[src/rtl/draw_sequencer_if.sv]
// Request/draw bus between the game-flow FSM, draw sequencer and VGA path.
// master = requester side, slave = draw_sequencer.
interface draw_sequencer_if;
  logic        start;
  logic        kind;
  logic        clear;
  logic [3:0]  pos_sel;
  logic [4:0]  mem_sel;
  logic        busy;
  logic        done;
  logic [3:0]  xInitSel;
  logic [1:0]  yInitSel;
  logic        xInitLoad;
  logic        yInitLoad;
  logic [4:0]  memorySel;
  logic        black;
  logic [14:0] rom_addr;
  logic [7:0]  x_off;
  logic [6:0]  y_off;
  logic        plot;

  modport master (
    output start, kind, clear, pos_sel, mem_sel,
    input  busy, done, xInitSel, yInitSel,
    input  xInitLoad, yInitLoad, memorySel, black,
    input  rom_addr, x_off, y_off, plot
  );

  modport slave (
    input  start, kind, clear, pos_sel, mem_sel,
    output busy, done, xInitSel, yInitSel,
    output xInitLoad, yInitLoad, memorySel, black,
    output rom_addr, x_off, y_off, plot
  );
endinterface

[src/rtl/draw_sequencer.sv]
// Sequences one sprite or full-screen draw: init-register load, raster
// sweep of ROM addresses, and a plot strobe one cycle behind each address.
module draw_sequencer #(
  parameter int SPRITE_W = 40,
  parameter int SPRITE_H = 40,
  parameter int SCREEN_W = 160,
  parameter int SCREEN_H = 120
) (
  input  logic             clk,
  input  logic             reset,
  draw_sequencer_if.slave  bus
);

  typedef enum logic [2:0] {
    S_IDLE,
    S_LOAD,
    S_DRAW,
    S_FLUSH,
    S_DONE
  } state_t;

  localparam logic [7:0]  SP_W_M1 = 8'(SPRITE_W - 1);
  localparam logic [6:0]  SP_H_M1 = 7'(SPRITE_H - 1);
  localparam logic [7:0]  SC_W_M1 = 8'(SCREEN_W - 1);
  localparam logic [6:0]  SC_H_M1 = 7'(SCREEN_H - 1);
  localparam logic [14:0] SP_W    = 15'(SPRITE_W);
  localparam logic [14:0] SC_W    = 15'(SCREEN_W);

  state_t      state_q, state_d;
  logic        kind_q, kind_d;
  logic        clear_q, clear_d;
  logic [3:0]  pos_q, pos_d;
  logic [4:0]  mem_q, mem_d;
  logic [7:0]  x_cnt_q, x_cnt_d;
  logic [6:0]  y_cnt_q, y_cnt_d;
  logic [14:0] row_base_q, row_base_d;
  logic [14:0] addr_q, addr_d;
  logic        plot_q, plot_d;
  logic [7:0]  x_off_q, x_off_d;
  logic [6:0]  y_off_q, y_off_d;

  logic [7:0]  w_m1;
  logic [6:0]  h_m1;
  logic [14:0] w_step;
  logic [14:0] addr_now;
  logic        drawing;

  assign w_m1     = kind_q ? SC_W_M1 : SP_W_M1;
  assign h_m1     = kind_q ? SC_H_M1 : SP_H_M1;
  assign w_step   = kind_q ? SC_W : SP_W;
  // row_base tracks y_cnt*W incrementally, so no multiplier is needed
  assign addr_now = row_base_q + 15'(x_cnt_q);
  assign drawing  = (state_q == S_DRAW);

  always_comb begin
    state_d    = state_q;
    kind_d     = kind_q;
    clear_d    = clear_q;
    pos_d      = pos_q;
    mem_d      = mem_q;
    x_cnt_d    = x_cnt_q;
    y_cnt_d    = y_cnt_q;
    row_base_d = row_base_q;
    addr_d     = addr_q;
    unique case (state_q)
      S_IDLE: begin
        if (bus.start) begin
          kind_d  = bus.kind;
          clear_d = bus.clear;
          pos_d   = bus.pos_sel;
          mem_d   = bus.mem_sel;
          state_d = S_LOAD;
        end
      end
      S_LOAD: begin
        x_cnt_d    = '0;
        y_cnt_d    = '0;
        row_base_d = '0;
        state_d    = S_DRAW;
      end
      S_DRAW: begin
        addr_d = addr_now;
        if (x_cnt_q == w_m1) begin
          x_cnt_d = '0;
          if (y_cnt_q == h_m1) begin
            y_cnt_d    = '0;
            row_base_d = '0;
            state_d    = S_FLUSH;
          end else begin
            y_cnt_d    = y_cnt_q + 7'd1;
            row_base_d = row_base_q + w_step;
          end
        end else begin
          x_cnt_d = x_cnt_q + 8'd1;
        end
      end
      S_FLUSH: state_d = S_DONE;
      S_DONE:  state_d = S_IDLE;
      default: state_d = S_IDLE;
    endcase
  end

  // ROM latency is one cycle: plot and offsets trail the address by one
  always_comb begin
    plot_d  = drawing;
    x_off_d = drawing ? x_cnt_q : x_off_q;
    y_off_d = drawing ? y_cnt_q : y_off_q;
  end

  always_ff @(posedge clk) begin
    if (reset) begin
      state_q    <= S_IDLE;
      kind_q     <= 1'b0;
      clear_q    <= 1'b0;
      pos_q      <= '0;
      mem_q      <= '0;
      x_cnt_q    <= '0;
      y_cnt_q    <= '0;
      row_base_q <= '0;
      addr_q     <= '0;
      plot_q     <= 1'b0;
      x_off_q    <= '0;
      y_off_q    <= '0;
    end else begin
      state_q    <= state_d;
      kind_q     <= kind_d;
      clear_q    <= clear_d;
      pos_q      <= pos_d;
      mem_q      <= mem_d;
      x_cnt_q    <= x_cnt_d;
      y_cnt_q    <= y_cnt_d;
      row_base_q <= row_base_d;
      addr_q     <= addr_d;
      plot_q     <= plot_d;
      x_off_q    <= x_off_d;
      y_off_q    <= y_off_d;
    end
  end

  always_comb begin
    bus.busy      = (state_q != S_IDLE);
    bus.done      = (state_q == S_DONE);
    bus.xInitLoad = (state_q == S_LOAD);
    bus.yInitLoad = (state_q == S_LOAD);
    bus.xInitSel  = '0;
    bus.yInitSel  = '0;
    if (state_q == S_LOAD) begin
      bus.xInitSel = kind_q ? 4'd0 : pos_q;
      bus.yInitSel = kind_q ? 2'b00 : 2'b01;
    end
    bus.memorySel = bus.busy ? mem_q : 5'd0;
    bus.black     = bus.busy & clear_q;
    bus.rom_addr  = drawing ? addr_now : addr_q;
    bus.x_off     = x_off_q;
    bus.y_off     = y_off_q;
    bus.plot      = plot_q;
  end

endmodule

[src/flat_wrapper.sv]
// flat-port wrapper written by rule: the top's interface ports become plain ports
module draw_sequencer_flat 
#(
  parameter int SPRITE_W = 40,
  parameter int SPRITE_H = 40,
  parameter int SCREEN_W = 160,
  parameter int SCREEN_H = 120
)
  (clk, reset, bus_start, bus_kind, bus_clear, bus_pos_sel, bus_mem_sel, bus_busy, bus_done, bus_xInitSel, bus_yInitSel, bus_xInitLoad, bus_yInitLoad, bus_memorySel, bus_black, bus_rom_addr, bus_x_off, bus_y_off, bus_plot);
  draw_sequencer_if bus_i ();
  input  logic clk;
  input  logic reset;
  input wire logic [$bits(bus_i.start)-1:0] bus_start;
  input wire logic [$bits(bus_i.kind)-1:0] bus_kind;
  input wire logic [$bits(bus_i.clear)-1:0] bus_clear;
  input wire logic [$bits(bus_i.pos_sel)-1:0] bus_pos_sel;
  input wire logic [$bits(bus_i.mem_sel)-1:0] bus_mem_sel;
  output wire logic [$bits(bus_i.busy)-1:0] bus_busy;
  output wire logic [$bits(bus_i.done)-1:0] bus_done;
  output wire logic [$bits(bus_i.xInitSel)-1:0] bus_xInitSel;
  output wire logic [$bits(bus_i.yInitSel)-1:0] bus_yInitSel;
  output wire logic [$bits(bus_i.xInitLoad)-1:0] bus_xInitLoad;
  output wire logic [$bits(bus_i.yInitLoad)-1:0] bus_yInitLoad;
  output wire logic [$bits(bus_i.memorySel)-1:0] bus_memorySel;
  output wire logic [$bits(bus_i.black)-1:0] bus_black;
  output wire logic [$bits(bus_i.rom_addr)-1:0] bus_rom_addr;
  output wire logic [$bits(bus_i.x_off)-1:0] bus_x_off;
  output wire logic [$bits(bus_i.y_off)-1:0] bus_y_off;
  output wire logic [$bits(bus_i.plot)-1:0] bus_plot;
  assign bus_i.start = bus_start;
  assign bus_i.kind = bus_kind;
  assign bus_i.clear = bus_clear;
  assign bus_i.pos_sel = bus_pos_sel;
  assign bus_i.mem_sel = bus_mem_sel;
  assign bus_busy = bus_i.busy;
  assign bus_done = bus_i.done;
  assign bus_xInitSel = bus_i.xInitSel;
  assign bus_yInitSel = bus_i.yInitSel;
  assign bus_xInitLoad = bus_i.xInitLoad;
  assign bus_yInitLoad = bus_i.yInitLoad;
  assign bus_memorySel = bus_i.memorySel;
  assign bus_black = bus_i.black;
  assign bus_rom_addr = bus_i.rom_addr;
  assign bus_x_off = bus_i.x_off;
  assign bus_y_off = bus_i.y_off;
  assign bus_plot = bus_i.plot;
  draw_sequencer #(.SPRITE_W(SPRITE_W), .SPRITE_H(SPRITE_H), .SCREEN_W(SCREEN_W), .SCREEN_H(SCREEN_H)) u_core (.clk(clk), .reset(reset), .bus(bus_i));
endmodule
[config.mk]
export PLATFORM = ihp-sg13g2
export DESIGN_NAME = draw_sequencer_flat
export DESIGN_NICKNAME = d
export VERILOG_FILES = /design/src/rtl/draw_sequencer_if.sv /design/src/rtl/draw_sequencer.sv /design/src/flat_wrapper.sv
export SDC_FILE = /design/constraint.sdc
export NUM_CORES = 1
export LEC_CHECK = 0
export ABC_AREA = 1
export BUFFER_PORTS_ARGS = -buffer_cell sg13g2_buf_4
export CORE_MARGIN = 24
export CORE_UTILIZATION = 30
export CTS_CLUSTER_SIZE = 8
export DETAILED_ROUTE_END_ITERATION = 6
export PLACE_DENSITY_LB_ADDON = 0.1
export SYNTH_ARGS = -nofsm -noshare
export SYNTH_HDL_FRONTEND = slang
export SYNTH_SLANG_ARGS = --single-unit
[constraint.sdc]
create_clock -name clk -period 1.1 [get_ports clk]
set_input_delay 0.055 -clock clk [delete_from_list [all_inputs] [get_ports clk]]
set_output_delay 0.055 -clock clk [all_outputs]
set_load 0.01 [all_outputs]
==> out/qor.txt, run 1 <==
Status: finished with violations
Failing checks: max-fanout violations, negative setup slack
Port bufs: 59
Max-fanout violation count: 1
Worst setup path class: reg2out
CTS sink count: 72
Worst Max-Slew Pin Slew: 0.221 ns
Via density: 4.80
Worst Slack Setup Final: -0.338 ns
I/O Pins: 61
Die width: 198 um
Die Span Y: 198 um
Maxcap violations: 0
Cell Pwr Density: 922 nW/um^2
Overall routing resource usage: 5.42%
Vias in the first global route: 3767
Unrepaired setup endpoints after global routing: true
Tcrit/Tclk final: 131%
Routed Antenna Nets: 0
Via count: 3592
Avg Inst Size Synth: 15.0 um^2
Fin Setup TNS: -7.66 ns
Setup-failing EPs final: 53
DRC Markers: 0
Synthesized cell area: 6710 um^2
Leakage power: 743 nW
CTS Buf Count: 17
Post-Synthesis Cells: 446
Final hold vios: 0
Worst endpoint required time: 1.04 ns
Worst-Skew Late Latency: 0.30 ns
Top FF cell, synth: dfrbpq_1
Commonest non-fill, non-tap cell in the layout: buf_1
Routed WL: 15200 um
Clock-pin slew on the worst setup and hold paths: 0.03 ns
Max VDD drop: 0.0268 V
Register area share after synthesis: 52.6%
Synth cell types: 32
Drt pass-1 iters: 4
F_max: 695 MHz
Min Clock Period, post-route: 1.44 ns
Initial DRC count: 118
Slew Limit Fails: 0
Clock Skew: 0.00818 ns
Max Buffers Root-to-Sink: 2
# rows: 38
CTS tree: done
Yosys warnings: 1
Max-Slew Margin vs Limit: 91.2%
Routed WL per cell: 20.3 um
First-pass GRT wire length: 24100 um
Worst Setup End Kind: output port
Initial antenna violation count: 0
Gr ovfl total: 0
Well Taps: 0
Detailed Place HPWL: 11400 um
Die footprint: 39000 um^2
Share of cells above drive strength 1: 26.9%
Flops & latches, synth: 72
Core box area: 21400 um^2
Hold WC Path Type: reg2reg
Initial Util: 31.3%
Nature of the critical path startpoint: flip-flop
Critical-path maximum fanout: 7
H-tree levels: 4
Layout Nets: 750
Commonest cells after routing, fill and taps aside: buf_1, tiehi, dfrbpq_1
CP arrival: 1.38 ns
Gp weighted congestion: 0.507
Area growth syn-to-layout: 60.0%
Final core occ: 50.1%
Root Buffer: buf_8
Largest net degree at the start of global routing: 17
# diodes: 0
-- path summary, 6_finish.rpt --
path                                         endpoint  depth (start not counted)            startpoint  slack, ns
worst min register to register    u_core.bus.y_off[2]                          2   u_core.bus.y_off[2]       0.29
worst max register to register  u_core.row_base_q[13]                         12     u_core.x_cnt_q[5]      -0.26
worst max-delay path                  bus_rom_addr[9]                         10  u_core.row_base_q[5]      -0.34
worst min-delay path              u_core.bus.y_off[2]                          2   u_core.bus.y_off[2]       0.29
-- per-layer routing --
layer   GRT usage [%]  routed length [um]
Metal2           13.8                8550
Metal3           8.45                6480
Metal4              0                 144
Metal5              0                   0
-- synthesized netlist by cell type, types with 3 or more instances --
master	number	area, um^2
dfrbpq_1	72	3530
nor3_2	3	49.0
and3_1	3	38.1
xor2_1	5	72.6
o21ai_1	39	354
a21oi_1	50	454
nor2b_1	5	45.4
a221oi_1	4	58.1
nand4_1	5	54.4
nor2_1	41	298
nand3_1	13	118
nor2_2	11	120
and2_1	4	36.3
buf_1	15	109
nand2_1	72	523
nor3_1	10	90.7
nand2_2	7	76.2
nand2b_1	5	45.4
xnor2_1	6	87.1
inv_2	7	50.8
inv_1	53	288
mux2_1	3	54.4
-- flip-flops by register name, indices dropped and copies added (netlist names) --
| signal | cells |
|---|---|
| u_core.clear_q | 1 |
| u_core.y_cnt_q | 7 |
| u_core.bus.y_off | 7 |
| u_core.addr_q | 15 |
| u_core.mem_q | 5 |
| u_core.state_q | 3 |
| u_core.bus.plot | 1 |
| u_core.x_cnt_q | 8 |
| u_core.row_base_q | 12 |
| u_core.kind_q | 1 |
| u_core.bus.x_off | 8 |
| u_core.pos_q | 4 |
-- through the flow --
| step | power (mW) | std cells | hold slack [ns] | cell area (um^2) | setup slack [ns] |
|---|---|---|---|---|---|
| 2_1_floorplan | 5.03 | 517 | 0.119 | 7240 | -0.0000661 |
| 3_3_place_gp | 5.99 | 664 | 0.228 | 8750 | -0.0975 |
| 3_5_place_dp | 5.99 | 664 | 0.227 | 8750 | -0.114 |
| 4_1_cts | 9.68 | 739 | 0.291 | 10300 | -0.366 |
| 5_1_grt | 10.4 | 748 | 0.297 | 10700 | -0.482 |
| 6_report | 9.90 | 748 | 0.288 | 10700 | -0.338 |
-- logic make-up after synthesis --
group | count (synthesis) | share of synthesized area [%]
and+or+nand+nor | 183 | 23.0
AOI/OAI and AO/OA | 95 | 13.2
buffers and inverters | 80 | 7.84
DFF | 72 | 52.6
xor gates and xnor gates | 11 | 2.38
muxes | 3 | 0.811
other | 2 | 0.216
-- worst max-delay path, stage by stage, from the launching register on --
cell and delay (ns):
dfrbpq_2 0.20, xor2_1 0.13, nand3_1 0.09, nand2_1 0.05, nand3_1 0.08, nand2_2 0.09
buf_1 0.09, a21oi_2 0.05, nand3b_1 0.14, nand2_1 0.06, buf_4 0.10
-- what timing repair did --
item | in CTS | in global routing
endpoints found under the hold margin | 15 | 0
setup buffers | 35 | 21
pin swaps | 14 | 16
resized for setup | 57 | 62
hold buffers | 13 | 0
gates cloned | 0 | 0
setup endpoints to repair | 63 | 75
-- area by class of cell --
cell class              count  area [um^2]
clock buffers              23          793
tie cells                  73          530
flip-flops and latches     72         3540
multi-input cells         292         2800
inverters                  63          408
clock inverters             8         43.5
repair buffers            217         2620
fillers                  1279        10700
-- where the power goes --
group          total [mW]  switching (mW)  internal (mW)
clock                3.20           0.940           2.26
combinational        2.61            1.22           1.40
sequential           4.09          0.0995           3.99
total                9.90            2.26           7.64
(Power assumes the default switching activity.)
==> inputs of run 2 (changes only) <==
Settings changed: PLACE_DENSITY_LB_ADDON 0.1 to unset.
Clock period 1.1 ns to 1.7 ns, I/O delays scaled along.
==> run 2 against run 1 <==
Worst hold slack got worse by 0.26 ns. Clock skew shrank 0.0035 ns. Critical path type unchanged. Clock-buffer cell count shrank 6. Cell count down 16%. Largest cell class unchanged. The flow finishes with violations (max-fanout violations). First-iteration DRC count up 35%. Highest routed layer unchanged. Global-route usage decreased by 0.58 points. Worst setup slack gained 0.42 ns.
==> out/qor.txt, run 2 (synthesis results as in run 1) <==
Via density: 5.16
Initial DRC count: 159
Maxcap violations: 0
Cell internal pwr: 4.43 mW
Slew Limit Fails: 0
CP max stage cell: dfrbpq_2
Clock Skew: 0.00466 ns
Worst endpoint required time: 1.62 ns
Tcrit/Tclk final: 95.4%
Core box area: 21400 um^2
Max VDD drop: 0.00805 V
Sw Share: 22.2%
Max FFs per register: 15
CTS tree: done
# rows: 38
CP delay by family, top: simple AND/OR/NAND/NOR gates
Worst setup path class: reg2out
Failing checks: max-fanout violations
Well Taps: 0
P_sw: 1.27 mW
Leakage power: 814 nW
Max-Slew Margin vs Limit: 87.4%
Power share of the combinational group: 18.2%
Share of power burned in registers: 46.6%
Max-fanout violation count: 1
FF-to-FF Start: u_core.x_cnt_q[4]
Commonest non-fill, non-tap cell in the layout: tiehi
DR WL Metal4: 168 um
Nature of the critical path startpoint: flip-flop
Setup crit end: bus_rom_addr[11]
WP buf/inv: 2
Setup-failing EPs final: 0
Biggest register: u_core.addr_q
Pre-CTS WS: 0.309 ns
Layout Nets: 640
Die Span Y: 198 um
Cell Pwr Density: 618 nW/um^2
Min Clock Period, post-route: 1.62 ns
Largest stage delay, worst path: 0.21 ns
Reg2reg path depth: 11
Overall routing resource usage: 4.84%
Top cell by count, worst path: nand3_1
Die footprint: 39000 um^2
RR Endpoint: u_core.y_cnt_q[6]
CTS sink count: 72
Worst Max-Slew Pin Slew: 0.315 ns
Power, Total: 5.69 mW
Reg-to-reg setup timing slack: 0.29 ns
Final hold vios: 0
Largest net degree at the start of global routing: 17
Share of cells above drive strength 1: 19.6%
Max Buffers Root-to-Sink: 2
Status: finished with violations
DRC Markers: 0
Via count: 3261
Critical-path cell list: xor2_1, nand3_1, nand2_1, nand3_1, nand2_2, nand3_1, buf_1, and2_1, nand2_1, nand2_2, buf_4
Metal3 WL: 5230 um
Initial Util: 31.3%
Clock power share: 35.2%
Commonest cells after routing, fill and taps aside: tiehi, nand2_1, dfrbpq_1, inv_1, buf_4
Initial antenna violation count: 0
Area growth syn-to-layout: 37.3%
Critical-path maximum fanout: 6
CTS Buf Count: 17
Gr ovfl total: 0
Worst Slack Setup Final: 0.0781 ns
Gp weighted congestion: 0.487
Port bufs: 59
Worst Setup End Kind: output port
Routed WL: 13700 um
# diodes: 0
Worst-Skew Late Latency: 0.29 ns
Critical path depth: 11
Drt pass-1 iters: 4
Routed WL per cell: 21.6 um
Clock-pin slew on the worst setup and hold paths: 0.03 ns
Detailed Place HPWL: 10800 um
Vias in the first global route: 3326
Routed Antenna Nets: 0
Crit path from: u_core.x_cnt_q[5]
Hold WC Path Type: in2reg
Top flop regs: u_core.addr_q x15, u_core.row_base_q x12
F_max: 617 MHz
CP arrival: 1.54 ns
H-tree levels: 4
Wl on Metal2: 8270 um
I/O Pins: 61
First-pass GRT wire length: 21500 um
Root Buffer: buf_8
Die width: 198 um
[run 2: worst min path at each step]
stage                                startpoint               endpoint  depth (start not counted)
after CTS                        bus_mem_sel[1]        u_core.mem_q[1]                          3
after global placement        u_core.state_q[0]      u_core.state_q[0]                          1
after floorplan                           reset        u_core.bus.plot                          1
after detailed placement  u_core.row_base_q[13]  u_core.row_base_q[13]                          2
after global routing             bus_mem_sel[1]        u_core.mem_q[1]                          3
final                            bus_mem_sel[1]        u_core.mem_q[1]                          3
[run 2: stage by stage]
stage               std cells  cell area, um^2  util [%]  hold slack, ns  setup TNS [ns]
global placement          584             8120      37.8           0.276               0
detailed placement        584             8120      37.8           0.280               0
global route              632             9220      43.0         0.00298          -0.281
finish                    632             9220      43.0          0.0244               0
floorplan                 517             7220         -           0.149               0
CTS                       618             9060      42.2         0.00440               0
[run 2: metal layers]
layer	global-route usage (%)	vias to the layer above	part of all wire (%)
Metal1	-	1796	-
Metal2	13.3	1428	61
Metal3	6.79	37	38
Metal4	0	0	1.2
Metal5	0	-	0
[run 2: area by class of cell]
class,instances,area (um^2)
Inverter,63,385
Multi-Input combinational cell,292,2660
Clock inverter,8,43.5
Sequential cell,72,3540
Timing Repair Buffer,107,1310
Fill cell,1343,12200
Clock buffer,17,749
Tie cell,73,530
[run 2: what timing repair did]
action | in CTS | in global routing
setup buffers | 0 | 13
pin swaps | 1 | 6
gates resized for setup | 0 | 16
hold endpoints to repair | 9 | 1
setup endpoints to repair | 1 | 10
hold buffers | 9 | 1
[run 2: worst reg2reg max path: cells and delay by family, from the launching register on]
kind                   cells  stage delay [ns]
AO/OA/AOI/OAI              1             0.05
buffers and inverters      2             0.21
flip-flops                 1             0.22
AND/OR/NAND/NOR            8             0.78
[run 2: power by group through the flow]
stage | clock [mW] | sequential [mW] | combinational, mW
after global routing | 2.10 | 2.67 | 1.18
after detailed placement | 0 | 2.67 | 1.01
after global placement | 0 | 2.67 | 0.998
after CTS | 2.05 | 2.65 | 1.03
final | 2.00 | 2.65 | 1.04
after floorplan | 0 | 2.67 | 0.573
